The PDK used here is ASAP7 with modified .lib files: the timing, capacitance and power values were changed, while the .lef, .gds and wire RC files are unchanged. All results below are for the modified .lib, and differ from what the original PDK gives.

--- src/rtl/bus_wait_pkg.sv ---
// Shared types and constants for the CPU bus wait-state controller:
// region/state enums, region address map and chip-select bit positions.
package bus_wait_pkg;

  typedef enum logic [1:0] {
    REG_RAM   = 2'd0,
    REG_SDRAM = 2'd1,
    REG_IO    = 2'd2,
    REG_ROM   = 2'd3
  } region_t;

  typedef enum logic [1:0] {
    ST_IDLE     = 2'd0,
    ST_WAIT     = 2'd1,
    ST_ACK_WAIT = 2'd2
  } state_t;

  localparam logic [15:0] RAM_BASE    = 16'h0000;
  localparam logic [15:0] RAM_LIMIT   = 16'h7FFF;
  localparam logic [15:0] SDRAM_BASE  = 16'h8000;
  localparam logic [15:0] SDRAM_LIMIT = 16'hBFFF;
  localparam logic [15:0] IO_BASE     = 16'hC000;
  localparam logic [15:0] IO_LIMIT    = 16'hEFFF;
  localparam logic [15:0] ROM_BASE    = 16'hF000;
  localparam logic [15:0] ROM_LIMIT   = 16'hFFFF;

  localparam int unsigned CS_RAM   = 0;
  localparam int unsigned CS_SDRAM = 1;
  localparam int unsigned CS_IO    = 2;
  localparam int unsigned CS_ROM   = 3;

endpackage

--- src/rtl/addr_decode.sv ---
// Combinational CPU address decode into a region code and one-hot chip selects.
module addr_decode
  import bus_wait_pkg::*;
(
  input  logic [15:0] cpu_addr,
  output region_t     region,
  output logic [3:0]  cs
);

  always_comb begin
    region = REG_ROM;
    cs     = '0;
    if (cpu_addr <= RAM_LIMIT) begin
      region       = REG_RAM;
      cs[CS_RAM]   = 1'b1;
    end else if (cpu_addr >= SDRAM_BASE && cpu_addr <= SDRAM_LIMIT) begin
      region       = REG_SDRAM;
      cs[CS_SDRAM] = 1'b1;
    end else if (cpu_addr >= IO_BASE && cpu_addr <= IO_LIMIT) begin
      region       = REG_IO;
      cs[CS_IO]    = 1'b1;
    end else begin
      region       = REG_ROM;
      cs[CS_ROM]   = 1'b1;
    end
  end

endmodule

--- src/rtl/bus_wait_ctrl.sv ---
// CPU bus wait-state controller: stretches IO/ROM cycles by fixed counts and
// SDRAM cycles until dev_ack. Optional ack timeout: define WAIT_TIMEOUT_EN.
module bus_wait_ctrl
  import bus_wait_pkg::*;
#(
  parameter int unsigned WAIT_IO     = 2,
  parameter int unsigned WAIT_ROM    = 1,
  parameter int unsigned ACK_TIMEOUT = 16
) (
  input  logic        clk_2,
  input  logic        rst,
  input  logic [15:0] cpu_addr,
  input  logic        cpu_rwb,
  input  logic        dev_ack,
  output logic        cpu_rdy,
  output logic [3:0]  cs,
  output logic        dev_req,
  output logic        dev_rwb,
  output logic        bus_err
);

  if (WAIT_IO > 15 || WAIT_ROM > 15 || ACK_TIMEOUT < 2 || ACK_TIMEOUT > 255) begin : g_param_check
    $error("bus_wait_ctrl: parameter out of range");
  end

  region_t    region;
  state_t     state, state_nxt;
  logic [3:0] cnt, cnt_nxt;
  logic [3:0] n_wait;

  addr_decode u_addr_decode (
    .cpu_addr (cpu_addr),
    .region   (region),
    .cs       (cs)
  );

  assign dev_rwb = cpu_rwb;
  assign n_wait  = (region == REG_IO) ? 4'(WAIT_IO) : 4'(WAIT_ROM);

`ifdef WAIT_TIMEOUT_EN
  logic [7:0] timer, timer_nxt;
`else
  assign bus_err = 1'b0;
`endif

  always_comb begin
    state_nxt = state;
    cnt_nxt   = cnt;
    cpu_rdy   = 1'b1;
    dev_req   = 1'b0;
`ifdef WAIT_TIMEOUT_EN
    timer_nxt = timer;
    bus_err   = 1'b0;
`endif
    case (state)
      ST_IDLE: begin
        case (region)
          REG_SDRAM: begin
            cpu_rdy   = 1'b0;
            dev_req   = 1'b1;
            state_nxt = ST_ACK_WAIT;
`ifdef WAIT_TIMEOUT_EN
            timer_nxt = '0;
`endif
          end
          REG_IO, REG_ROM: begin
            if (n_wait != 4'd0) begin
              cpu_rdy   = 1'b0;
              cnt_nxt   = n_wait - 4'd1;
              state_nxt = ST_WAIT;
            end
          end
          default: ;
        endcase
      end
      ST_WAIT: begin
        if (cnt != 4'd0) begin
          cpu_rdy = 1'b0;
          cnt_nxt = cnt - 4'd1;
        end else begin
          state_nxt = ST_IDLE;
        end
      end
      ST_ACK_WAIT: begin
        cpu_rdy = dev_ack;
        if (dev_ack) begin
          state_nxt = ST_IDLE;
`ifdef WAIT_TIMEOUT_EN
        end else if (timer == 8'(ACK_TIMEOUT - 1)) begin
          cpu_rdy   = 1'b1;
          bus_err   = 1'b1;
          state_nxt = ST_IDLE;
        end else begin
          timer_nxt = timer + 8'd1;
`endif
        end
      end
      default: state_nxt = ST_IDLE;
    endcase
    // Reset forces the idle-cycle outputs regardless of the in-flight access.
    if (rst) begin
      cpu_rdy = 1'b1;
      dev_req = 1'b0;
`ifdef WAIT_TIMEOUT_EN
      bus_err = 1'b0;
`endif
    end
  end

  always_ff @(posedge clk_2) begin
    if (rst) begin
      state <= ST_IDLE;
      cnt   <= '0;
`ifdef WAIT_TIMEOUT_EN
      timer <= '0;
`endif
    end else begin
      state <= state_nxt;
      cnt   <= cnt_nxt;
`ifdef WAIT_TIMEOUT_EN
      timer <= timer_nxt;
`endif
    end
  end

endmodule

--- config.mk ---
export PLATFORM = asap7
export DESIGN_NAME = bus_wait_ctrl
export DESIGN_NICKNAME = d
export VERILOG_FILES = /design/src/rtl/bus_wait_pkg.sv /design/src/rtl/addr_decode.sv /design/src/rtl/bus_wait_ctrl.sv
export SDC_FILE = /design/constraint.sdc
export NUM_CORES = 1
export LEC_CHECK = 0
export BUFFER_PORTS_ARGS = -buffer_cell BUFx2_ASAP7_75t_R
export CORE_AREA = 1.2 1.2 5.3 5.5
export CORNER = TC
export CTS_BUF_LIST = BUFx4_ASAP7_75t_R
export DETAILED_ROUTE_END_ITERATION = 8
export DIE_AREA = 0 0 6.5 6.7
export GPL_TIMING_DRIVEN = 0
export PLACE_DENSITY = 0.85
export SLEW_MARGIN = 40
export SYNTH_ARGS = -nofsm -noshare
export SYNTH_HDL_FRONTEND = slang
export SYNTH_SLANG_ARGS = --single-unit
export TC_NLDM_LIB_FILES = /design/modified/asap7sc7p5t_AO_RVT_TT_nldm_211120.lib /design/modified/asap7sc7p5t_INVBUF_RVT_TT_nldm_220122.lib /design/modified/asap7sc7p5t_OA_RVT_TT_nldm_211120.lib /design/modified/asap7sc7p5t_SIMPLE_RVT_TT_nldm_211120.lib /design/modified/asap7sc7p5t_SEQ_RVT_TT_nldm_220123.lib
--- constraint.sdc ---
# times in ps, capacitances in fF
create_clock -name clk_2 -period 148 [get_ports clk_2]
set_input_delay 14.8 -clock clk_2 [delete_from_list [all_inputs] [get_ports clk_2]]
set_output_delay 14.8 -clock clk_2 [all_outputs]
set_load 0.5 [all_outputs]
--- asap7_excerpts/config.mk ---
# Excerpt of asap7/config.mk
# The design's config.mk overrides what is set with ?=.
export DONT_USE_CELLS          = *x1p*_ASAP7* *xp*_ASAP7*
export DONT_USE_CELLS          += SDF* ICG*
export PLACE_DENSITY ?= 0.60
export MIN_ROUTING_LAYER       ?= M2
export MIN_CLK_ROUTING_LAYER   ?= M4
export MAX_ROUTING_LAYER       ?= M7
--- asap7_excerpts/tech.lef ---
# Excerpt of asap7/lef/asap7_tech_1x_201209.lef
LAYER M2
  TYPE ROUTING ;
  DIRECTION HORIZONTAL ;
  WIDTH 0.018 ;
  PITCH 0.045 0.036 ;
END M2
LAYER M3
  TYPE ROUTING ;
  DIRECTION VERTICAL ;
  PITCH 0.036 ;
  WIDTH 0.018 ;
END M3
LAYER M4
  TYPE ROUTING ;
  DIRECTION HORIZONTAL ;
  PITCH 0.048 ;
  WIDTH 0.024 ;
END M4
LAYER M5
  TYPE ROUTING ;
  DIRECTION VERTICAL ;
  PITCH 0.048 ;
  WIDTH 0.024 ;
END M5
LAYER M6
  TYPE ROUTING ;
  DIRECTION HORIZONTAL ;
  PITCH 0.064 ;
  WIDTH 0.032 ;
END M6
LAYER M7
  TYPE ROUTING ;
  DIRECTION VERTICAL ;
  PITCH 0.064 ;
  WIDTH 0.032 ;
  TYPE ROUTING ;
  DIRECTION VERTICAL ;
END M7
# Excerpt of asap7/lef/asap7sc7p5t_28_R_1x_220121a.lef
SITE asap7sc7p5t
  CLASS CORE ;
  SIZE 0.054 BY 0.270 ;
END asap7sc7p5t
--- asap7_excerpts/setRC.tcl ---
# Excerpt of asap7/setRC.tcl
# kohm/um and fF/um, for estimates until the routed wires are extracted.
set_layer_rc -layer M2 -resistance 4.62311E-02 -capacitance 1.84542E-01
set_layer_rc -layer M3 -resistance 3.63251E-02 -capacitance 1.53955E-01
set_layer_rc -layer M4 -resistance 2.03083E-02 -capacitance 1.89434E-01
set_layer_rc -layer M5 -resistance 1.93005E-02 -capacitance 1.71593E-01
set_layer_rc -layer M6 -resistance 1.18619E-02 -capacitance 1.76146E-01
set_layer_rc -layer M7 -resistance 1.25311E-02 -capacitance 1.47030E-01
set_wire_rc -signal -resistance 3.23151E-02 -capacitance 1.73323E-01
set_wire_rc -clock -resistance 5.13971E-02 -capacitance 1.44549E-01
--- asap7_excerpts/modified/cells.lib ---
/* Modified .lib (not the original ASAP7 values) */
/* An excerpt, not the whole library; the values are the modified ones that the flow read. Cells:
   for some kinds of gate, the type with the most instances after synthesis of run 1. Some cells of
   the worst setup path after synthesis of run 1 are included. Some of that path's arcs have their
   delay table, with only the index points near the path's slews and loads. Where several tables fit
   an arc's edges, the slowest sets its delay; tables that set no delay on this path are left out.
   The other tables are samples, cut to their first index points. Units and nominal conditions, the
   same in each file, are given once. Other cells, attributes and tables are omitted. */
/* /design/modified/asap7sc7p5t_AO_RVT_TT_nldm_211120.lib (modified) */
library (asap7sc7p5t_AO_RVT_TT_nldm_211120) {
  delay_model : table_lookup;
  capacitive_load_unit (1,ff);
  leakage_power_unit : "1pW";
  time_unit : "1ps";
  voltage_unit : "1V";
  input_threshold_pct_fall : 50;
  input_threshold_pct_rise : 50;
  nom_voltage : 0.7;
  output_threshold_pct_fall : 50;
  output_threshold_pct_rise : 50;
  slew_lower_threshold_pct_fall : 10;
  slew_lower_threshold_pct_rise : 10;
  slew_upper_threshold_pct_fall : 90;
  slew_upper_threshold_pct_rise : 90;
  lu_table_template (delay_template_7x7_x1) {
    variable_1 : input_net_transition;
    variable_2 : total_output_net_capacitance;
  }
  cell (AO32x1_ASAP7_75t_R) {
    area : 0.11664;
    leakage_power () {
      value : 111.811;
    }
    pin (Y) {
      direction : output;
      function : "(A1 * A2 * A3) + (B1 * B2)";
      max_capacitance : 46.08;
    }
    pin (A1) {
      direction : input;
      capacitance : 0.356703;
      rise_capacitance : 0.353943;
      fall_capacitance : 0.356703;
    }
    pin (A2) {
      direction : input;
      capacitance : 0.295979;
      rise_capacitance : 0.295979;
      fall_capacitance : 0.293359;
    }
    pin (A3) {
      direction : input;
      capacitance : 0.330382;
      rise_capacitance : 0.330382;
      fall_capacitance : 0.327346;
    }
    pin (B1) {
      direction : input;
      capacitance : 0.314566;
      rise_capacitance : 0.314566;
      fall_capacitance : 0.314556;
    }
    pin (B2) {
      direction : input;
      capacitance : 0.284804;
      rise_capacitance : 0.284804;
      fall_capacitance : 0.280787;
    }
  }
  cell (AOI221x1_ASAP7_75t_R) {
    area : 0.20412;
    pin (Y) {
      direction : output;
      function : "(!A1 * !B1 * !C) + (!A1 * !B2 * !C) + (!A2 * !B1 * !C) + (!A2 * !B2 * !C)";
      max_capacitance : 46.08;
      timing () {
        related_pin : "B1";
        timing_sense : negative_unate;
        timing_type : combinational;
        when : "(A1 * !A2 * B2 * !C)";
        cell_rise (delay_template_7x7_x1) {
          index_1 ("5, 10");
          index_2 ("0.72, 1.44, 2.88");
          values ( \
            "12.7496, 16.8669, 24.9975", \
            "14.0089, 18.1631, 26.3324" \
          );
        }
      }
    }
    pin (A1) {
      direction : input;
      capacitance : 0.626417;
      rise_capacitance : 0.614555;
      fall_capacitance : 0.626417;
    }
    pin (A2) {
      direction : input;
      capacitance : 0.593178;
      rise_capacitance : 0.587019;
      fall_capacitance : 0.593178;
    }
    pin (B1) {
      direction : input;
      capacitance : 0.626192;
      rise_capacitance : 0.617358;
      fall_capacitance : 0.626192;
    }
    pin (B2) {
      direction : input;
      capacitance : 0.597185;
      rise_capacitance : 0.592779;
      fall_capacitance : 0.597185;
    }
    pin (C) {
      direction : input;
      capacitance : 0.61717;
      rise_capacitance : 0.61717;
      fall_capacitance : 0.616648;
    }
  }
}
/* /design/modified/asap7sc7p5t_INVBUF_RVT_TT_nldm_220122.lib (modified) */
library (asap7sc7p5t_INVBUF_RVT_TT_nldm_211120) {
  lu_table_template (delay_template_7x7_x1) {
    variable_1 : input_net_transition;
    variable_2 : total_output_net_capacitance;
  }
  power_lut_template (power_template_7x7_x1) {
    variable_1 : input_transition_time;
    variable_2 : total_output_net_capacitance;
  }
  cell (BUFx2_ASAP7_75t_R) {
    area : 0.0729;
    leakage_power () {
      value : 233.288;
    }
    pin (Y) {
      direction : output;
      function : "A";
      max_capacitance : 92.16;
      timing () {
        related_pin : "A";
        timing_sense : positive_unate;
        timing_type : combinational;
        cell_rise (delay_template_7x7_x1) {
          index_1 ("5, 10, 20");
          index_2 ("1.44, 2.88, 5.76");
          values ( \
            "10.6262, 12.7067, 16.4557", \
            "11.7417, 13.7784, 17.5962", \
            "13.7688, 15.8193, 19.5518" \
          );
        }
      }
      internal_power () {
        related_pin : "A";
        rise_power (power_template_7x7_x1) {
          index_1 ("5, 10");
          index_2 ("1.44, 2.88");
          values ( \
            "0.125131, 0.131115", \
            "0.122507, 0.127994" \
          );
        }
      }
    }
    pin (A) {
      direction : input;
      capacitance : 0.390024;
      rise_capacitance : 0.390024;
      fall_capacitance : 0.389988;
    }
  }
  cell (INVx1_ASAP7_75t_R) {
    area : 0.04374;
    leakage_power () {
      value : 46.0429;
    }
    pin (Y) {
      direction : output;
      function : "!A";
      max_capacitance : 46.08;
      timing () {
        related_pin : "A";
        timing_sense : negative_unate;
        timing_type : combinational;
        cell_rise (delay_template_7x7_x1) {
          index_1 ("5, 10");
          index_2 ("0.72, 1.44");
          values ( \
            "6.90715, 9.84125", \
            "8.69936, 11.6159" \
          );
        }
      }
    }
    pin (A) {
      direction : input;
      capacitance : 0.43395;
      rise_capacitance : 0.43395;
      fall_capacitance : 0.433753;
    }
  }
}
/* /design/modified/asap7sc7p5t_OA_RVT_TT_nldm_211120.lib (modified) */
library (asap7sc7p5t_OA_RVT_TT_nldm_211120) {
  lu_table_template (delay_template_7x7_x1) {
    variable_1 : input_net_transition;
    variable_2 : total_output_net_capacitance;
  }
  cell (OA211x2_ASAP7_75t_R) {
    area : 0.11664;
    leakage_power () {
      value : 145.77;
    }
    pin (Y) {
      direction : output;
      function : "(A1 * B * C) + (A2 * B * C)";
      max_capacitance : 92.16;
      timing () {
        related_pin : "A1";
        timing_sense : positive_unate;
        timing_type : combinational;
        cell_rise (delay_template_7x7_x1) {
          index_1 ("5, 10, 20");
          index_2 ("1.44, 2.88");
          values ( \
            "18.7554, 21.7403", \
            "19.76, 22.7485", \
            "21.9666, 24.9443" \
          );
        }
      }
    }
    pin (A1) {
      direction : input;
      capacitance : 0.385593;
      rise_capacitance : 0.381667;
      fall_capacitance : 0.385593;
    }
    pin (A2) {
      direction : input;
      capacitance : 0.408357;
      rise_capacitance : 0.408154;
      fall_capacitance : 0.408357;
    }
    pin (B) {
      direction : input;
      capacitance : 0.311111;
      rise_capacitance : 0.311111;
      fall_capacitance : 0.306164;
    }
    pin (C) {
      direction : input;
      capacitance : 0.319519;
      rise_capacitance : 0.319519;
      fall_capacitance : 0.312726;
    }
  }
}
/* /design/modified/asap7sc7p5t_SIMPLE_RVT_TT_nldm_211120.lib (modified) */
library (asap7sc7p5t_SIMPLE_RVT_TT_nldm_211120) {
  lu_table_template (delay_template_7x7_x1) {
    variable_1 : input_net_transition;
    variable_2 : total_output_net_capacitance;
  }
  power_lut_template (power_template_7x7_x1) {
    variable_1 : input_transition_time;
    variable_2 : total_output_net_capacitance;
  }
  cell (AND2x2_ASAP7_75t_R) {
    area : 0.08748;
    pin (Y) {
      direction : output;
      function : "(A * B)";
      max_capacitance : 92.16;
      timing () {
        related_pin : "A";
        timing_sense : positive_unate;
        timing_type : combinational;
        cell_fall (delay_template_7x7_x1) {
          index_1 ("10, 20, 40, 80");
          index_2 ("1.44, 2.88, 5.76");
          values ( \
            "22.1595, 25.4528, 30.7991", \
            "25.928, 29.1021, 34.4847", \
            "32.7014, 35.9669, 41.4024", \
            "42.8498, 46.3562, 52.0589" \
          );
        }
      }
    }
    pin (A) {
      direction : input;
      capacitance : 0.454326;
      rise_capacitance : 0.454326;
      fall_capacitance : 0.441897;
    }
    pin (B) {
      direction : input;
      capacitance : 0.494743;
      rise_capacitance : 0.494463;
      fall_capacitance : 0.494743;
    }
  }
  cell (AND3x1_ASAP7_75t_R) {
    area : 0.08748;
    leakage_power () {
      value : 127.965;
    }
    pin (Y) {
      direction : output;
      function : "(A * B * C)";
      max_capacitance : 46.08;
      internal_power () {
        related_pin : "C";
        rise_power (power_template_7x7_x1) {
          index_1 ("5, 10");
          index_2 ("0.72, 1.44");
          values ( \
            "0.0528824, 0.0551892", \
            "0.0511434, 0.0533445" \
          );
        }
      }
    }
    pin (A) {
      direction : input;
      capacitance : 0.55437;
      rise_capacitance : 0.553756;
      fall_capacitance : 0.55437;
    }
    pin (B) {
      direction : input;
      capacitance : 0.519834;
      rise_capacitance : 0.519834;
      fall_capacitance : 0.508635;
    }
    pin (C) {
      direction : input;
      capacitance : 0.519153;
      rise_capacitance : 0.519153;
      fall_capacitance : 0.50692;
    }
  }
  cell (NAND2x1_ASAP7_75t_R) {
    area : 0.08748;
    leakage_power () {
      value : 81.1996;
    }
    pin (Y) {
      direction : output;
      function : "(!A) + (!B)";
      max_capacitance : 46.08;
      timing () {
        related_pin : "A";
        timing_sense : negative_unate;
        timing_type : combinational;
        cell_rise (delay_template_7x7_x1) {
          index_1 ("5, 10");
          index_2 ("0.72, 1.44, 2.88");
          values ( \
            "8.71676, 11.2067, 16.0632", \
            "10.1577, 12.7294, 17.5696" \
          );
        }
      }
    }
    pin (A) {
      direction : input;
      capacitance : 0.831754;
      rise_capacitance : 0.831754;
      fall_capacitance : 0.801336;
    }
    pin (B) {
      direction : input;
      capacitance : 0.831878;
      rise_capacitance : 0.830628;
      fall_capacitance : 0.831878;
    }
  }
  cell (NOR2x1_ASAP7_75t_R) {
    area : 0.08748;
    leakage_power () {
      value : 73.0359;
    }
    pin (Y) {
      direction : output;
      function : "(!A * !B)";
      max_capacitance : 46.08;
      timing () {
        related_pin : "A";
        timing_sense : negative_unate;
        timing_type : combinational;
        cell_rise (delay_template_7x7_x1) {
          index_1 ("5, 10");
          index_2 ("0.72, 1.44");
          values ( \
            "6.64724, 8.65669", \
            "7.72415, 9.74946" \
          );
        }
      }
    }
    pin (A) {
      direction : input;
      capacitance : 0.951292;
      rise_capacitance : 0.915556;
      fall_capacitance : 0.951292;
    }
    pin (B) {
      direction : input;
      capacitance : 0.966321;
      rise_capacitance : 0.966321;
      fall_capacitance : 0.963974;
    }
  }
  cell (OR3x1_ASAP7_75t_R) {
    area : 0.08748;
    leakage_power () {
      value : 113.604;
    }
    pin (Y) {
      direction : output;
      function : "(A) + (B) + (C)";
      max_capacitance : 46.08;
    }
    pin (A) {
      direction : input;
      capacitance : 0.520528;
      rise_capacitance : 0.520528;
      fall_capacitance : 0.518683;
    }
    pin (B) {
      direction : input;
      capacitance : 0.486695;
      rise_capacitance : 0.476734;
      fall_capacitance : 0.486695;
    }
    pin (C) {
      direction : input;
      capacitance : 0.486946;
      rise_capacitance : 0.476056;
      fall_capacitance : 0.486946;
    }
  }
  cell (OR4x1_ASAP7_75t_R) {
    area : 0.10206;
    pin (Y) {
      direction : output;
      function : "(A) + (B) + (C) + (D)";
      max_capacitance : 46.08;
      timing () {
        related_pin : "D";
        timing_sense : positive_unate;
        timing_type : combinational;
        cell_fall (delay_template_7x7_x1) {
          index_1 ("5, 10, 20");
          index_2 ("1.44, 2.88");
          values ( \
            "39.5225, 45.9234", \
            "40.4905, 46.8905", \
            "42.3193, 48.7185" \
          );
        }
      }
    }
    pin (A) {
      direction : input;
      capacitance : 0.524634;
      rise_capacitance : 0.524634;
      fall_capacitance : 0.521398;
    }
    pin (B) {
      direction : input;
      capacitance : 0.485632;
      rise_capacitance : 0.476145;
      fall_capacitance : 0.485632;
    }
    pin (C) {
      direction : input;
      capacitance : 0.482044;
      rise_capacitance : 0.472586;
      fall_capacitance : 0.482044;
    }
    pin (D) {
      direction : input;
      capacitance : 0.499164;
      rise_capacitance : 0.488217;
      fall_capacitance : 0.499164;
    }
  }
  cell (TIELOx1_ASAP7_75t_R) {
    area : 0.04374;
    leakage_power () {
      value : 1.98671;
    }
    pin (L) {
      direction : output;
      function : "0";
    }
  }
}
/* /design/modified/asap7sc7p5t_SEQ_RVT_TT_nldm_220123.lib (modified) */
library (asap7sc7p5t_SEQ_RVT_TT_nldm_220123) {
  lu_table_template (delay_template_7x7) {
    variable_1 : input_net_transition;
    variable_2 : total_output_net_capacitance;
  }
  power_lut_template (passive_power_template_7x1) {
    variable_1 : input_transition_time;
  }
  cell (DFFHQNx1_ASAP7_75t_R) {
    area : 0.2916;
    leakage_power () {
      value : 296.361;
    }
    pin (QN) {
      direction : output;
      function : "IQN";
      max_capacitance : 46.08;
      timing () {
        related_pin : "CLK";
        timing_sense : non_unate;
        timing_type : rising_edge;
        cell_fall (delay_template_7x7) {
          index_1 ("5, 10");
          index_2 ("1.44, 2.88");
          values ( \
            "42.0222, 48.9243", \
            "43.4642, 50.367" \
          );
        }
      }
    }
    pin (CLK) {
      direction : input;
      capacitance : 0.465241;
      rise_capacitance : 0.464978;
      fall_capacitance : 0.465241;
      internal_power () {
        when : "(!D * !QN)";
        fall_power (passive_power_template_7x1) {
          index_1 ("5, 10, 20");
          values ( \
            "0.344302, 0.342243, 0.338704" \
          );
        }
      }
    }
    pin (D) {
      direction : input;
      capacitance : 0.547646;
      rise_capacitance : 0.547646;
      fall_capacitance : 0.544592;
    }
    ff (IQN,IQNN) {
      clocked_on : "CLK";
      next_state : "!D";
    }
  }
}
# results with the modified .lib
=== Yosys cells after proc, flatten, opt, wreduce, memory -nomap -nowiden ===
Index checks and enable logic that the tools add are counted.

* Magnitude comparators: 5
* Shifts and indexed selects: 0
* Bitwise operators: 0
* Multiplexer cells: 27
* Divide/modulo/power cells: 0
* Multiply operators: 0
* Add/sub/neg operators: 2
* Eq/ne operators: 12
* Reductions and logical operators: 9

{| class="wikitable"
|+ Operators with widths
! operator !! count
|-
| greater-or-equal comparator 16 bit (second input constant) || 2
|-
| <= comparator 16 bit (second input constant) || 2
|-
| <= comparator 16 x 15 -> 1 bit (second input constant) || 1
|-
| 2-to-1 mux 2 bit || 7
|-
| 2-to-1 mux 4 bit || 3
|-
| 2-to-1 mux 1 bit || 11
|-
| != test 2 bit (second input constant) || 4
|-
| one-hot mux 4 bit (2 select lines) || 1
|-
| AND reduction 4 bit || 2
|-
| nonzero test 4 bit || 2
|-
| == test 2 bit (second input constant) || 3
|-
| one-hot mux 2 bit (3 select lines) || 1
|-
| == test 2 x 1 -> 1 bit (second input constant) || 2
|-
| one-hot mux 2 bit (2 select lines) || 1
|-
| subtractor 4 x 1 -> 4 bit (second input constant) || 1
|-
| 2-to-1 mux 3 bit || 1
|-
| != test 3 x 1 -> 1 bit (second input constant) || 1
|-
| != test 3 bit (second input constant) || 1
|-
| one-hot mux 1 bit (3 select lines) || 1
|-
| subtractor 2 x 1 -> 3 bit (second input constant) || 1
|-
| logical AND 1 bit || 2
|-
| logical NOT 2 bit || 1
|-
| != test 2 x 1 -> 1 bit (second input constant) || 1
|-
| one-hot mux 1 bit (2 select lines) || 1
|-
| 2 further kinds || 2
|}

* Bits in registers: 6
* Memories: 0
* Latch bits: 0
* Bits in read-only memories: 0
* Word-level logic and storage cells: 57
* Input port bits: 20
* Output and inout port bits: 8
* RAM bits: 0

=== Longest topological paths before layout ===
Gate-level depths: netlist of run 1.

* Word-level depth: 12
* Gate-level depth with buffers: 6

=== Hierarchy ===
A second synthesis of run 1 with hierarchy kept.

* Cell total of the unflattened synthesis: 54
* Area total of the unflattened synthesis: 6.401 sq um

{| class="wikitable"
|+ Modules (own cells, without submodules)
! module !! seq. area each (sq um) !! area an instance (sq um) !! instances !! cells each
|-
| bus_wait_ctrl || 1.750 || 5.715 || 1 || 47
|-
| addr_decode || 0.000 || 0.685 || 1 || 7
|}

=== Worst setup path before layout of run 1 ===
Ideal clock, no wire load.

* Kind: flip-flop to flip-flop
* From: reg cnt[2]
* To: reg cnt[1]
* Path slack: -18.1 ps
* Clock period less this slack: 166.1 ps
* Library setup time: 17.6 ps
* Arrival: 148.5 ps
* Cell stages (with the launch flop): 5
* Path through: DFFHQNx1 AND4x2 OR4x1 AND2x2 AOI221x1

* Longest elaborated chain between the ends: 3

{| class="wikitable"
|+ Ends and longest elaborated chain
! item !! RTL line !! RTL
|-
| from (decl) || bus_wait_ctrl.sv:28 || <nowiki>logic [3:0] cnt, cnt_nxt;</nowiki>
|-
| from (signal assigned) || bus_wait_ctrl.sv:119 || <nowiki>cnt <= cnt_nxt;</nowiki>
|-
| nonzero test 4 bit || bus_wait_ctrl.sv:77 || <nowiki>if (cnt != 4'd0) begin</nowiki>
|-
| != test 2 bit (no line) || - ||
|-
| AND reduction 4 bit (no line) || - ||
|}

Every way passes these cells.
A chain may end at the register's enable or synchronous reset.

=== Worst setup path in the final report of run 1 ===
* From: reg cnt[0]
* To: out cpu_rdy

* Longest elaborated chain between the ends: 4

{| class="wikitable"
|+ Ends and longest elaborated chain
! item !! RTL line !! RTL
|-
| nonzero test 4 bit || bus_wait_ctrl.sv:77 ||
|-
| 2-to-1 mux 1 bit || bus_wait_ctrl.sv:77 ||
|-
| one-hot mux 1 bit (3 select lines) || bus_wait_ctrl.sv:55 || <nowiki>case (state)</nowiki>
|-
| 2-to-1 mux 1 bit || bus_wait_ctrl.sv:101 || <nowiki>if (rst) begin</nowiki>
|-
| to (decl) || bus_wait_ctrl.sv:15 || <nowiki>output logic cpu_rdy,</nowiki>
|}

Every way passes these cells.

=== Use of the excerpt's cells after synthesis of run 1 ===
{| class="wikitable"
|+ Instances and area
! cell type !! count !! total area (sq um)
|-
| INVx1 || 8 || 0.350
|-
| BUFx2 || 7 || 0.510
|-
| DFFHQNx1 || 6 || 1.750
|-
| AND3x1 || 6 || 0.525
|-
| AO32x1 || 3 || 0.350
|-
| AND2x2 || 3 || 0.262
|-
| NAND2x1 || 3 || 0.262
|-
| NOR2x1 || 3 || 0.262
|-
| AOI221x1 || 2 || 0.408
|-
| OA211x2 || 2 || 0.233
|-
| OR3x1 || 2 || 0.175
|-
| OR4x1 || 1 || 0.102
|-
| TIELOx1 || 1 || 0.044
|-
| other types (6) || 10 || 1.152
|-
| all cells || 57 || 6.386
|}

=== Worst setup path after synthesis of run 1, arc by arc ===
Ideal clock, no wire load.

* Kind: flip-flop to flip-flop
* Clock arrival at the launching flip-flop: 0.0 ps

{| class="wikitable"
|+ Arcs
! cell type !! arc !! edge in and out !! slew at the input (ps) !! output load (fF) !! arc delay (ps)
|-
| DFFHQNx1 || CLK to QN || rise to fall || 0.0 || 2.33 || 44.9
|-
| AND4x2 || C to Y || fall to fall || 25.9 || 1.42 || 25.7
|-
| OR4x1 || D to Y || fall to fall || 9.5 || 1.66 || 41.4
|-
| AND2x2 || A to Y || fall to fall || 20.1 || 0.63 || 24.2
|-
| AOI221x1 || B1 to Y || fall to rise || 7.6 || 0.55 || 12.4
|}

* Arrival: 148.5 ps
* Required time: 130.4 ps
* Path slack: -18.1 ps

# results with the modified .lib
==> results of run 1 <==
==> through the flow <==
step	TNS, ps	hold slack, ps	power (mW)	util (%)
after CTS	-84.6	0.603	0.106	55.5
after floorplan	-30.7	26.8	0.0528	-
after detailed placement	-65.3	29.1	0.0596	49.2
final	-86.2	1.24	0.107	55.7
after global routing	-111	2.63	0.113	55.7
after global placement	-66.5	29.2	0.0592	49.2
==> flip-flops by register name (all words and copies together) (netlist names) <==
register	flops
cnt	4
state	2
==> layer usage <==
layer,share of wire [%],track usage [%]
M7,0,0
M5,1.4,1.44
M3,46,8.46
M6,0,0
M4,14,3.59
M2,37,7.76
==> Yosys cell counts <==
master and instances:
AND3x1_ASAP7_75t_R 6, NAND2x1_ASAP7_75t_R 3, BUFx2_ASAP7_75t_R 7, OR3x1_ASAP7_75t_R 2
DFFHQNx1_ASAP7_75t_R 6, TIELOx1_ASAP7_75t_R 1, OR4x1_ASAP7_75t_R 1, AND2x2_ASAP7_75t_R 3
BUFx3_ASAP7_75t_R 1, AND4x1_ASAP7_75t_R 1, AO32x1_ASAP7_75t_R 3, BUFx6f_ASAP7_75t_R 2
NOR2x1_ASAP7_75t_R 3, AOI211x1_ASAP7_75t_R 1, OA211x2_ASAP7_75t_R 2, AND4x2_ASAP7_75t_R 2
AO21x1_ASAP7_75t_R 3, INVx1_ASAP7_75t_R 8, AOI221x1_ASAP7_75t_R 2
==> repair_timing <==
item / CTS / global route
pin swaps: 7 / 5
setup buffers: 8 / 0
resized for setup: 7 / 3
setup endpoints to repair: 7 / 7
==> cell type report <==
class | instances | area [µm²]
inverter | 8 | 0.408
clock buffer | 3 | 0.306
tap | 30 | 0.875
timing repair buffer | 19 | 1.59
fill | 99 | 7.26
buffer | 8 | 0.758
multi-input combinational | 32 | 3.41
sequential | 6 | 1.75
tie | 1 | 0.0437
==> layout by cell type, fill, tap and decap left out, drive strengths merged, types with 3 or more instances in the layout <==
cell	count
DFFHQN	6
AO32	3
BUF	30
AO21	3
AND3	6
AND4	3
NOR2	3
AND2	3
INV	8
NAND2	3
==> worst max-delay path, stage by stage, from the launching register on <==
cell,delay (ps)
DFFHQNx1_ASAP7_75t_R,41
BUFx6f_ASAP7_75t_R,11
AND4x2_ASAP7_75t_R,36
OR3x1_ASAP7_75t_R,18
AO21x1_ASAP7_75t_R,18
BUFx3_ASAP7_75t_R,10
==> report_power, final <==
group	switching, mW	internal [mW]
Sequential	0.000567	0.0311
Combinational	0.0162	0.0172
Clock	0.0161	0.0261
Total	0.0329	0.0744
==> cell families after synthesis <==
group                  share of synthesized area (%)
and+or+nand+nor                                 30.1
other                                          0.685
DFF                                             27.4
buffers and inverters                           19.4
AOI/OAI and AO/OA                               22.4
==> final timing paths <==
| path | end | depth (start not counted) | slack (ps) | startpoint |
|---|---|---|---|---|
| max | cpu_rdy | 5 | -26 | cnt[0] |
| min | cnt[3] | 2 | 1 | rst |
| max reg2reg | cnt[2] | 7 | -17 | cnt[0] |
| min reg2reg | cnt[3] | 1 | 46 | cnt[3] |
==> flow_summary.html, run 1 <==
<table>
<tr><th>Metric</th><th>Value</th></tr>
<tr><th colspan="2">Power and ir drop</th></tr>
<tr><td>Static power due to leakage</td><td>between 10 and 15 nW</td></tr>
<tr><td>Pwr/cell area</td><td>around 12000 nW/µm²</td></tr>
<tr><td>Worst voltage drop across the vdd grid</td><td>3020 µV</td></tr>
<tr><th colspan="2">Synthesis</th></tr>
<tr><td>Biggest area contributors in the synthesized netlist</td><td>DFFHQNx1_ASAP7_75t_R, AND3x1_ASAP7_75t_R, BUFx2_ASAP7_75t_R</td></tr>
<tr><td>Net Count, Synth</td><td>77</td></tr>
<tr><td>Part of the Yosys area used for sequential elements</td><td>between 20% and 30%</td></tr>
<tr><td>Post-synth top area share</td><td>between 20 and 30%</td></tr>
<tr><td>Biggest area consumer among synthesized cells</td><td>DFFHQNx1_ASAP7_75t_R</td></tr>
<tr><td>YS warnings</td><td>1</td></tr>
<tr><td>Synthesized area per cell</td><td>approximately 0.11 µm²</td></tr>
<tr><td>Synth Cell Area</td><td>6.39 µm²</td></tr>
<tr><td>Cell count after synthesis</td><td>between 50 and 60</td></tr>
<tr><td>Register bit count reported by yosys</td><td>6</td></tr>
<tr><td>Number of library cell types mapped by synthesis</td><td>19</td></tr>
<tr><th colspan="2">Status</th></tr>
<tr><td>Violated checks</td><td>negative setup slack</td></tr>
<tr><td>Outcome</td><td>finished, violations left</td></tr>
<tr><th colspan="2">GRT</th></tr>
<tr><td>Number of global-route vias before repair</td><td>roughly 590</td></tr>
<tr><td>First-pass GRT wire length</td><td>between 200 and 250 µm</td></tr>
<tr><td>Pin count of the biggest net entering global routing</td><td>11</td></tr>
<tr><td>Total global-route track usage</td><td>between 4 and 5%</td></tr>
<tr><td>Remaining global-route overflow</td><td>0</td></tr>
<tr><th colspan="2">Detailed routing</th></tr>
<tr><td>DRT Wirelength</td><td>approximately 140 µm</td></tr>
<tr><td>Via-to-Cell Ratio</td><td>around 5.2</td></tr>
<tr><td>Via count of the routed design</td><td>around 550</td></tr>
<tr><td>Routed length per instance</td><td>between 1 and 1.5 µm</td></tr>
<tr><td>Routed wl M3</td><td>about 64 µm</td></tr>
<tr><td>Drt drc</td><td>0</td></tr>
<tr><td>Drt first pass iters</td><td>2</td></tr>
<tr><td>Post-route ant nets</td><td>0</td></tr>
<tr><td>Length of routed wiring on M2</td><td>51 µm</td></tr>
<tr><td>Number of DRC markers after the initial detailed-route iteration</td><td>14</td></tr>
<tr><td>DR WL M4</td><td>approximately 19 µm</td></tr>
<tr><th colspan="2">Placement</th></tr>
<tr><td>Port Buf Inserts</td><td>11</td></tr>
<tr><td>Number of placed instances with taps included</td><td>slightly below 100</td></tr>
<tr><td>Weighted congestion at the end of routability-driven global placement</td><td>0.453</td></tr>
<tr><td>Cell area after placement</td><td>between 8 and 9 µm²</td></tr>
<tr><td>Pre-CTS setup slack</td><td>-20.6 ps</td></tr>
<tr><td>Estimated wirelength of the detail-placed design</td><td>approximately 95 µm</td></tr>
<tr><th colspan="2">STA</th></tr>
<tr><td>Worst Clk Skew</td><td>about 0.50 ps</td></tr>
<tr><td>Number of slew-limit violations in the final report</td><td>0</td></tr>
<tr><td>Time the final worst path needs with I/O delays and setup</td><td>174 ps</td></tr>
<tr><td>Setup repair after global routing missed its margin</td><td>true</td></tr>
<tr><td>Highest attainable clock frequency</td><td>between 5000 and 6000 MHz</td></tr>
<tr><td>Transition at the pin with the smallest max-transition slack</td><td>roughly 28 ps</td></tr>
<tr><td>Max_slew headroom</td><td>91.1%</td></tr>
<tr><td>Endpoints failing hold</td><td>0</td></tr>
<tr><td>Worst setup slack after layout</td><td>-26.0 ps</td></tr>
<tr><td>Period Utilization, post-route</td><td>118%</td></tr>
<tr><td>Total setup violations reported at the end of the flow</td><td>6</td></tr>
<tr><th colspan="2">Floorplanning</th></tr>
<tr><td>Die area</td><td>43.6 µm²</td></tr>
<tr><td>I/O pin total</td><td>28</td></tr>
<tr><td>Starting Density</td><td>38.9%</td></tr>
<tr><td>X dimension of the die</td><td>6.50 µm</td></tr>
<tr><td>Number of standard-cell rows in the floorplan</td><td>15</td></tr>
<tr><td>Die H</td><td>~6.7 µm</td></tr>
<tr><td>Core Area</td><td>between 15 and 20 µm²</td></tr>
<tr><th colspan="2">Finish</th></tr>
<tr><td>Number of diodes added for antenna fixing</td><td>0</td></tr>
<tr><td>Area Overhead vs Synth</td><td>43.2%</td></tr>
<tr><td>Post-route cell area</td><td>approximately 9 µm²</td></tr>
<tr><td>Proportion of layout cells with a drive suffix above 1</td><td>between 50 and 60%</td></tr>
<tr><td>Final cell count without fillers</td><td>~110</td></tr>
<tr><td>Net count of the finished layout</td><td>around 100</td></tr>
<tr><th colspan="2">Run</th></tr>
<tr><td>Max-capacitance violation count</td><td>0</td></tr>
<tr><th colspan="2">CTS</th></tr>
<tr><td>Number of hold buffers added after CTS</td><td>0</td></tr>
<tr><td>Reg clk slew, reported paths</td><td>7 ps</td></tr>
<tr><td>Clock tree sinks</td><td>6</td></tr>
<tr><td>Cts bufs inserted</td><td>3</td></tr>
<tr><td>Insertion delay to the later sink of the worst-skew pair</td><td>27 ps</td></tr>
<tr><td>TritonCTS clock tree</td><td>done</td></tr>
<tr><td>Buffer levels on the longest clock path</td><td>2</td></tr>
<tr><td>Number of H-tree levels</td><td>1</td></tr>
<tr><td>Root buffer selected by CTS</td><td>BUFx4_ASAP7_75t_R</td></tr>
<tr><th colspan="2">Setup path</th></tr>
<tr><td>Critical-path maximum fanout</td><td>2</td></tr>
<tr><td>Endpoint required time on the critical path</td><td>133 ps</td></tr>
<tr><td>Startpoint types</td><td>register</td></tr>
<tr><td>Critical path start-end classification</td><td>reg2out</td></tr>
<tr><td>Worst Setup End Kind</td><td>primary output</td></tr>
<tr><td>Worst Path Arrival</td><td>between 150 and 200 ps</td></tr>
<tr><th colspan="2">Min path</th></tr>
<tr><td>Worst Hold Class</td><td>in2reg</td></tr>
</table>
Note: power is estimated with default switching activity, not from simulation.
==> run 2, diff against run 1 <==
CORE_AREA = 1 1 5.1 5.3   (was 1.2 1.2 5.3 5.5)
DIE_AREA = 0 0 6.1 6.3   (was 0 0 6.5 6.7)
# results with the modified .lib
==> run 2 against run 1 <==
  * The run still ends with negative setup slack unresolved
  * Core utilization grew 0.71 points
  * Non-clock buffer count is the same
  * Sequential share of layout area shrank 0.24 points
  * First-iteration DRC count shrank 36%
  * Flip-flop and latch count is the same
  * Via count shrank 1.8%
  * Critical path depth shrank 1
  * Combinational power is essentially flat
  * Highest routed layer unchanged
==> flow_summary.html, run 2 (synthesis results as in run 1) <==
<table>
<tr><th>Metric</th><th>Value</th></tr>
<tr><th colspan="2">Setup path</th></tr>
<tr><td>Levels on crit path</td><td>4 (-1)</td></tr>
<tr><td>Endpoint required time on the critical path</td><td>133 ps (about the same)</td></tr>
<tr><td>Cell breakdown of the critical path</td><td>AND4x2, OR3x1, AO21x1, BUFx3</td></tr>
<tr><td>Critical path start-end classification</td><td>reg2out</td></tr>
<tr><td>Crit path from</td><td>cnt[1]</td></tr>
<tr><td>Number of cell instances on the worst register-to-register path</td><td>5 (-2)</td></tr>
<tr><td>Worst reg2reg path endpoint</td><td>cnt[1]</td></tr>
<tr><td>Critical-path maximum fanout</td><td>2 (unchanged)</td></tr>
<tr><td>Worst Path Arrival</td><td>155 ps (-5 ps)</td></tr>
<tr><td>Crit path buffers/inverters</td><td>1 (-1)</td></tr>
<tr><td>Reg-to-reg setup timing slack</td><td>-13 ps (+4 ps)</td></tr>
<tr><td>Cell type group with the largest total delay on the critical path</td><td>simple AND/OR/NAND/NOR gates</td></tr>
<tr><td>Crit-path slowest cell</td><td>DFFHQNx1_ASAP7_75t_R</td></tr>
<tr><td>Highest cell delay on the worst timing path</td><td>44 ps (+3 ps)</td></tr>
<tr><td>Crit Reg-Reg Startpoint</td><td>cnt[1]</td></tr>
<tr><td>Startpoint types</td><td>register</td></tr>
<tr><td>Worst Setup End Kind</td><td>primary output</td></tr>
<tr><th colspan="2">STA</th></tr>
<tr><td>Max_slew headroom</td><td>91.0% (-0.14 points)</td></tr>
<tr><td>Worst setup slack after layout</td><td>-21.4 ps (+4.58 ps)</td></tr>
<tr><td>Transition at the pin with the smallest max-transition slack</td><td>28.8 ps (+0.463 ps)</td></tr>
<tr><td>Worst Clk Skew</td><td>0.689 ps (+0.188 ps)</td></tr>
<tr><td>Min Hold Slack</td><td>0.782 ps (-0.459 ps)</td></tr>
<tr><td>Total setup violations reported at the end of the flow</td><td>6 (unchanged)</td></tr>
<tr><td>Highest attainable clock frequency</td><td>5900 MHz (+2.7%)</td></tr>
<tr><td>Time the final worst path needs with I/O delays and setup</td><td>169 ps (-4.58 ps)</td></tr>
<tr><td>Period Utilization, post-route</td><td>114% (-3.1 points)</td></tr>
<tr><td>Setup repair after global routing missed its margin</td><td>true</td></tr>
<tr><td>Endpoints failing hold</td><td>0 (unchanged)</td></tr>
<tr><td>Number of slew-limit violations in the final report</td><td>0 (unchanged)</td></tr>
<tr><th colspan="2">Detailed routing</th></tr>
<tr><td>Length of routed wiring on M2</td><td>50 µm (-2.0%)</td></tr>
<tr><td>Routed length per instance</td><td>1.28 µm (-0.72%)</td></tr>
<tr><td>Routed wl M3</td><td>64 µm (unchanged)</td></tr>
<tr><td>Top Layer Used</td><td>M5</td></tr>
<tr><td>DRT Wirelength</td><td>137 µm (-0.72%)</td></tr>
<tr><td>DR WL M4</td><td>18 µm (-5.3%)</td></tr>
<tr><td>Via-to-Cell Ratio</td><td>5.07 (-1.8%)</td></tr>
<tr><td>Drt drc</td><td>0 (unchanged)</td></tr>
<tr><td>Via count of the routed design</td><td>543 (-1.8%)</td></tr>
<tr><td>Post-route ant nets</td><td>0 (unchanged)</td></tr>
<tr><td>Number of DRC markers after the initial detailed-route iteration</td><td>9 (-5)</td></tr>
<tr><td>Drt first pass iters</td><td>4 (+2)</td></tr>
<tr><th colspan="2">Floorplanning</th></tr>
<tr><td>Core Area</td><td>16.4 µm² (unchanged)</td></tr>
<tr><td>X dimension of the die</td><td>6.10 µm (-6.2%)</td></tr>
<tr><td>Starting Density</td><td>38.9% (unchanged)</td></tr>
<tr><td>I/O pin total</td><td>28 (unchanged)</td></tr>
<tr><td>Die area</td><td>38.4 µm² (-12%)</td></tr>
<tr><td>Die H</td><td>6.30 µm (-6.0%)</td></tr>
<tr><td>Number of standard-cell rows in the floorplan</td><td>15 (unchanged)</td></tr>
<tr><th colspan="2">Min path</th></tr>
<tr><td>Cell depth of the worst hold path</td><td>2 (unchanged)</td></tr>
<tr><td>Worst Hold Class</td><td>in2reg</td></tr>
<tr><td>Endpoint of the worst hold path</td><td>cnt[3]</td></tr>
<tr><td>Hold path startpoint</td><td>rst</td></tr>
<tr><th colspan="2">CTS</th></tr>
<tr><td>Buffer levels on the longest clock path</td><td>2 (unchanged)</td></tr>
<tr><td>Number of hold buffers added after CTS</td><td>0 (unchanged)</td></tr>
<tr><td>Number of H-tree levels</td><td>1 (unchanged)</td></tr>
<tr><td>TritonCTS clock tree</td><td>done</td></tr>
<tr><td>Cts bufs inserted</td><td>3 (unchanged)</td></tr>
<tr><td>Root buffer selected by CTS</td><td>BUFx4_ASAP7_75t_R</td></tr>
<tr><td>Insertion delay to the later sink of the worst-skew pair</td><td>27 ps (about the same)</td></tr>
<tr><td>Reg clk slew, reported paths</td><td>7 ps (about the same)</td></tr>
<tr><td>Clock tree sinks</td><td>6 (unchanged)</td></tr>
<tr><th colspan="2">Finish</th></tr>
<tr><td>Net count of the finished layout</td><td>99 (unchanged)</td></tr>
<tr><td>Most common cell after layout, fill and taps aside</td><td>BUFx2_ASAP7_75t_R</td></tr>
<tr><td>Highest-count cells in the layout ignoring fill and taps</td><td>BUFx2_ASAP7_75t_R, BUFx3_ASAP7_75t_R, AND3x1_ASAP7_75t_R, DFFHQNx1_ASAP7_75t_R, INVx1_ASAP7_75t_R</td></tr>
<tr><td>Area Overhead vs Synth</td><td>45.0%</td></tr>
<tr><td>Final cell count without fillers</td><td>107 (unchanged)</td></tr>
<tr><td>Largest registers</td><td>cnt (4), state (2)</td></tr>
<tr><td>Largest register by flop count</td><td>cnt</td></tr>
<tr><td>Number of diodes added for antenna fixing</td><td>0 (unchanged)</td></tr>
<tr><td>Flip-flop count of the largest register, all copies and words added</td><td>4 (unchanged)</td></tr>
<tr><td>Proportion of layout cells with a drive suffix above 1</td><td>53.2% (+1.3 points)</td></tr>
<tr><th colspan="2">Power and ir drop</th></tr>
<tr><td>Pwr/cell area</td><td>11600 nW/µm² (-1.1%)</td></tr>
<tr><td>Static power due to leakage</td><td>12.9 nW (+3.0%)</td></tr>
<tr><td>Worst voltage drop across the vdd grid</td><td>2980 µV (-1.5%)</td></tr>
<tr><td>Total power draw</td><td>107 µW (+0.14%)</td></tr>
<tr><th colspan="2">Status</th></tr>
<tr><td>Outcome</td><td>finished, violations left</td></tr>
<tr><td>Violated checks</td><td>negative setup slack</td></tr>
<tr><th colspan="2">Placement</th></tr>
<tr><td>Estimated wirelength of the detail-placed design</td><td>91.3 µm (-4.2%)</td></tr>
<tr><td>Number of placed instances with taps included</td><td>98 (unchanged)</td></tr>
<tr><td>Weighted congestion at the end of routability-driven global placement</td><td>0.485 (+7.2%)</td></tr>
<tr><td>Port Buf Inserts</td><td>11 (unchanged)</td></tr>
<tr><td>Pre-CTS setup slack</td><td>-21.0 ps (-0.384 ps)</td></tr>
<tr><th colspan="2">GRT</th></tr>
<tr><td>Number of global-route vias before repair</td><td>560 (-4.3%)</td></tr>
<tr><td>First-pass GRT wire length</td><td>223 µm (-4.3%)</td></tr>
<tr><td>Remaining global-route overflow</td><td>0 (unchanged)</td></tr>
<tr><td>Total global-route track usage</td><td>4.56% (+0.24 points)</td></tr>
<tr><td>Pin count of the biggest net entering global routing</td><td>11 (unchanged)</td></tr>
<tr><th colspan="2">Run</th></tr>
<tr><td>Max-capacitance violation count</td><td>0 (unchanged)</td></tr>
</table>
[run 2: worst max-delay path by stage]
stage | endpoint | slack, ps
2_1_floorplan | cnt[0] | -13
3_3_place_gp | cnt[0] | -20
3_5_place_dp | cnt[1] | -21
4_1_cts | cpu_rdy | -25
5_1_grt | cpu_rdy | -25
6_report | cpu_rdy | -21
[run 2: what timing repair did]
action,4_1_cts,5_1_grt
setup endpoints to repair,7,7
gates resized for setup,7,7
pin swaps,7,7
setup buffers,8,2
[run 2: report_power, final]
group | switching (mW) | internal (mW)
Combinational | 0.0162 | 0.0170
Sequential | 0.000679 | 0.0311
Clock | 0.0163 | 0.0261
Total | 0.0332 | 0.0743
[run 2: through the flow]
stage	util (%)	setup TNS (ps)	instance area, µm²
3_5_place_dp	49.2	-65.7	8.06
3_3_place_gp	49.2	-65.7	8.06
5_1_grt	56.4	-82.8	9.26
4_1_cts	55.5	-80.3	9.10
2_1_floorplan	-	-30.7	6.39
6_report	56.4	-62.8	9.26
[run 2: final cells by class]
type / instances / area, µm²
Inverter: 8 / 0.408
Timing Repair Buffer: 20 / 1.79
Tap cell: 30 / 0.875
Sequential cell: 6 / 1.75
Buffer: 7 / 0.612
Tie cell: 1 / 0.0437
Multi-Input combinational cell: 32 / 3.47
Clock buffer: 3 / 0.306
Fill cell: 90 / 7.14
[run 2: metal layers]
metal / global-route usage [%] / up-vias
M4: 4.01 / 7
M3: 8.14 / 25
M2: 8.62 / 280
M7: 0 / -
M1: - / 231
M5: 1.96 / 0
M6: 0 / 0
==> run 3, diff against run 2 <==
REMOVE_ABC_BUFFERS = 1   (was unset)
# results with the modified .lib
==> run 3 against run 2 <==
  * The run still ends with negative setup slack unresolved
  * Fmax fell by 0.60%
  * Sequential power rose by 3%
  * Global-route usage rose by 0.15 points
  * Core utilization fell by 2.4 points
==> flow_summary.html, run 3 (synthesis results as in run 1) <==
<table>
<tr><th>Metric</th><th>Value</th></tr>
<tr><th colspan="2">Status</th></tr>
<tr><td>Outcome</td><td>finished, violations left</td></tr>
<tr><td>Violated checks</td><td>negative setup slack</td></tr>
<tr><th colspan="2">CTS</th></tr>
<tr><td>Reg clk slew, reported paths</td><td>7 ps (about the same)</td></tr>
<tr><td>Clock tree sinks</td><td>6 (unchanged)</td></tr>
<tr><td>Number of H-tree levels</td><td>1 (unchanged)</td></tr>
<tr><td>Insertion delay to the later sink of the worst-skew pair</td><td>27 ps (about the same)</td></tr>
<tr><td>Buffer levels on the longest clock path</td><td>2 (unchanged)</td></tr>
<tr><td>TritonCTS clock tree</td><td>done</td></tr>
<tr><td>Cts bufs inserted</td><td>3 (unchanged)</td></tr>
<tr><td>Number of hold buffers added after CTS</td><td>0 (unchanged)</td></tr>
<tr><td>Root buffer selected by CTS</td><td>BUFx4_ASAP7_75t_R</td></tr>
<tr><th colspan="2">STA</th></tr>
<tr><td>Transition at the pin with the smallest max-transition slack</td><td>27.7 ps (-1.11 ps)</td></tr>
<tr><td>Highest attainable clock frequency</td><td>5870 MHz (-0.60%)</td></tr>
<tr><td>Worst Clk Skew</td><td>0.573 ps (-0.116 ps)</td></tr>
<tr><td>Max_slew headroom</td><td>91.3% (+0.35 points)</td></tr>
<tr><td>Setup repair after global routing missed its margin</td><td>true</td></tr>
<tr><td>Total setup violations reported at the end of the flow</td><td>6 (unchanged)</td></tr>
<tr><td>Endpoints failing hold</td><td>0 (unchanged)</td></tr>
<tr><td>Number of slew-limit violations in the final report</td><td>0 (unchanged)</td></tr>
<tr><td>Period Utilization, post-route</td><td>115% (+0.70 points)</td></tr>
<tr><td>Worst setup slack after layout</td><td>-22.5 ps (-1.03 ps)</td></tr>
<tr><td>Setup Total Neg Slack</td><td>-65.1 ps (-2.32 ps)</td></tr>
<tr><td>Time the final worst path needs with I/O delays and setup</td><td>170 ps (+1.03 ps)</td></tr>
<tr><th colspan="2">Floorplanning</th></tr>
<tr><td>Die area</td><td>38.4 µm² (unchanged)</td></tr>
<tr><td>Core Area</td><td>16.4 µm² (unchanged)</td></tr>
<tr><td>I/O pin total</td><td>28 (unchanged)</td></tr>
<tr><td>Number of standard-cell rows in the floorplan</td><td>15 (unchanged)</td></tr>
<tr><td>X dimension of the die</td><td>6.10 µm (unchanged)</td></tr>
<tr><td>Die H</td><td>6.30 µm (unchanged)</td></tr>
<tr><td>Starting Density</td><td>38.9% (unchanged)</td></tr>
<tr><th colspan="2">Placement</th></tr>
<tr><td>Estimated wirelength of the detail-placed design</td><td>80.3 µm (-12%)</td></tr>
<tr><td>Port Buf Inserts</td><td>12 (+1)</td></tr>
<tr><td>Weighted congestion at the end of routability-driven global placement</td><td>0.470 (-3.1%)</td></tr>
<tr><th colspan="2">Setup path</th></tr>
<tr><td>Number of cell instances on the worst register-to-register path</td><td>5 (unchanged)</td></tr>
<tr><td>Critical path start-end classification</td><td>reg2out</td></tr>
<tr><td>Worst Path Arrival</td><td>156 ps (about the same)</td></tr>
<tr><td>Cell breakdown of the critical path</td><td>AND4x2, OR3x1, AO21x1, BUFx3</td></tr>
<tr><td>Startpoint types</td><td>register</td></tr>
<tr><td>Crit-path slowest cell</td><td>DFFHQNx1_ASAP7_75t_R</td></tr>
<tr><td>Critical-path maximum fanout</td><td>2 (unchanged)</td></tr>
<tr><td>Endpoint required time on the critical path</td><td>133 ps (about the same)</td></tr>
<tr><td>Worst Setup End Kind</td><td>primary output</td></tr>
<tr><td>Highest cell delay on the worst timing path</td><td>43 ps (about the same)</td></tr>
<tr><td>Crit path buffers/inverters</td><td>1 (unchanged)</td></tr>
<tr><td>Cell type group with the largest total delay on the critical path</td><td>simple AND/OR/NAND/NOR gates</td></tr>
<tr><td>Levels on crit path</td><td>4 (unchanged)</td></tr>
<tr><th colspan="2">Finish</th></tr>
<tr><td>Most common cell after layout, fill and taps aside</td><td>BUFx3_ASAP7_75t_R</td></tr>
<tr><td>Largest registers</td><td>cnt (4), state (2)</td></tr>
<tr><td>Post-layout util</td><td>54.0% (-2.4 points)</td></tr>
<tr><td>Area Overhead vs Synth</td><td>38.8%</td></tr>
<tr><td>Largest register by flop count</td><td>cnt</td></tr>
<tr><td>Net count of the finished layout</td><td>96 (-3.0%)</td></tr>
<tr><td>Proportion of layout cells with a drive suffix above 1</td><td>52.7% (-0.54 points)</td></tr>
<tr><td>Flip-flop count of the largest register, all copies and words added</td><td>4 (unchanged)</td></tr>
<tr><td>Layout fillers</td><td>99 (+10%)</td></tr>
<tr><td>Number of diodes added for antenna fixing</td><td>0 (unchanged)</td></tr>
<tr><td>Highest-count cells in the layout ignoring fill and taps</td><td>BUFx3_ASAP7_75t_R, BUFx2_ASAP7_75t_R, AND3x1_ASAP7_75t_R, INVx1_ASAP7_75t_R, DFFHQNx1_ASAP7_75t_R</td></tr>
<tr><th colspan="2">Detailed routing</th></tr>
<tr><td>Via-to-Cell Ratio</td><td>5.49 (+8.2%)</td></tr>
<tr><td>Via count of the routed design</td><td>571 (+5.2%)</td></tr>
<tr><td>Post-route ant nets</td><td>0 (unchanged)</td></tr>
<tr><td>Drt drc</td><td>0 (unchanged)</td></tr>
<tr><td>Routed length per instance</td><td>1.28 µm (-0.12%)</td></tr>
<tr><td>DRT Wirelength</td><td>133 µm (-2.9%)</td></tr>
<tr><td>Number of DRC markers after the initial detailed-route iteration</td><td>13 (+4)</td></tr>
<tr><td>Drt first pass iters</td><td>2 (-2)</td></tr>
<tr><th colspan="2">GRT</th></tr>
<tr><td>Number of global-route vias before repair</td><td>585 (+4.5%)</td></tr>
<tr><td>First-pass GRT wire length</td><td>225 µm (+0.90%)</td></tr>
<tr><td>Remaining global-route overflow</td><td>0 (unchanged)</td></tr>
<tr><td>Pin count of the biggest net entering global routing</td><td>10 (-1)</td></tr>
<tr><td>Total global-route track usage</td><td>4.71% (+0.15 points)</td></tr>
<tr><th colspan="2">Power and ir drop</th></tr>
<tr><td>Pwr/cell area</td><td>11800 nW/µm² (+1.3%)</td></tr>
<tr><td>Static power due to leakage</td><td>11.9 nW (-7.8%)</td></tr>
<tr><td>Worst voltage drop across the vdd grid</td><td>3960 µV (+33%)</td></tr>
<tr><th colspan="2">Run</th></tr>
<tr><td>Max-capacitance violation count</td><td>0 (unchanged)</td></tr>
<tr><th colspan="2">Min path</th></tr>
<tr><td>Cell depth of the worst hold path</td><td>2 (unchanged)</td></tr>
<tr><td>Worst Hold Class</td><td>in2reg</td></tr>
</table>
## run 3: cell count changes in the layout (fill, tap and decap cells not counted), sizes merged
cell	previous run	this run
BUF	30	27
## run 3: layer usage
layer / routed length [µm] / global-route usage, %
M7: 0 / 0
M6: 0 / 0
M5: 6 / 1.63
M4: 16 / 3.10
M3: 67 / 9.36
M2: 44 / 9.03
## run 3: area by class of cell
cell class                 instances  area (µm²)  share of cell area (%)
inverter                           8       0.379                    4.28
multi-input combinational         32        3.47                    39.1
tap                               30       0.875                    9.87
sequential                         6        1.78                    20.1
timing repair buffer              24        2.01                    22.7
clock buffer                       3       0.306                    3.45
tie                                1      0.0437                   0.493
## run 3: worst reg2reg max path: cells and delay by family (launching register included)
family	cells	stage delay, ps
flops	1	43
compound gates	1	13
simple gates	3	81
buf+inv	1	11
## run 3: where the power goes
| group | switching (mW) | leakage (nW) | internal (mW) |
|---|---|---|---|
| clock network | 0.0161 | 0.612 | 0.0261 |
| logic | 0.0147 | 9.47 | 0.0145 |
| registers | 0.00152 | 1.85 | 0.0313 |
| total | 0.0323 | 11.9 | 0.0719 |
## run 3: worst paths after layout
path,start,endpoint,slack [ps]
worst max register to register,cnt[1],cnt[1],-12
worst max-delay path,cnt[1],cpu_rdy,-22
worst min-delay path,rst,cnt[3],1
worst min register to register,cnt[3],cnt[3],51
## run 3: repair_timing
item,CTS,global route
pin swaps,8,3
setup buffers,10,3
resized for setup,5,3
endpoints found under the setup margin,7,7
## run 3: per-stage QoR
step | worst slack [ps] | std cells | hold WS [ps] | power (mW) | cell area [µm²]
2_1_floorplan | -27.9 | 47 | 12.6 | 0.0467 | 5.50
3_5_place_dp | -36.3 | 89 | 29.6 | 0.0545 | 7.25
5_1_grt | -25.9 | 104 | 2.16 | 0.109 | 8.86
3_3_place_gp | -34.4 | 89 | 28.9 | 0.0543 | 7.25
4_1_cts | -19.7 | 102 | 0.863 | 0.101 | 8.56
6_report | -22.5 | 104 | 1.26 | 0.104 | 8.86
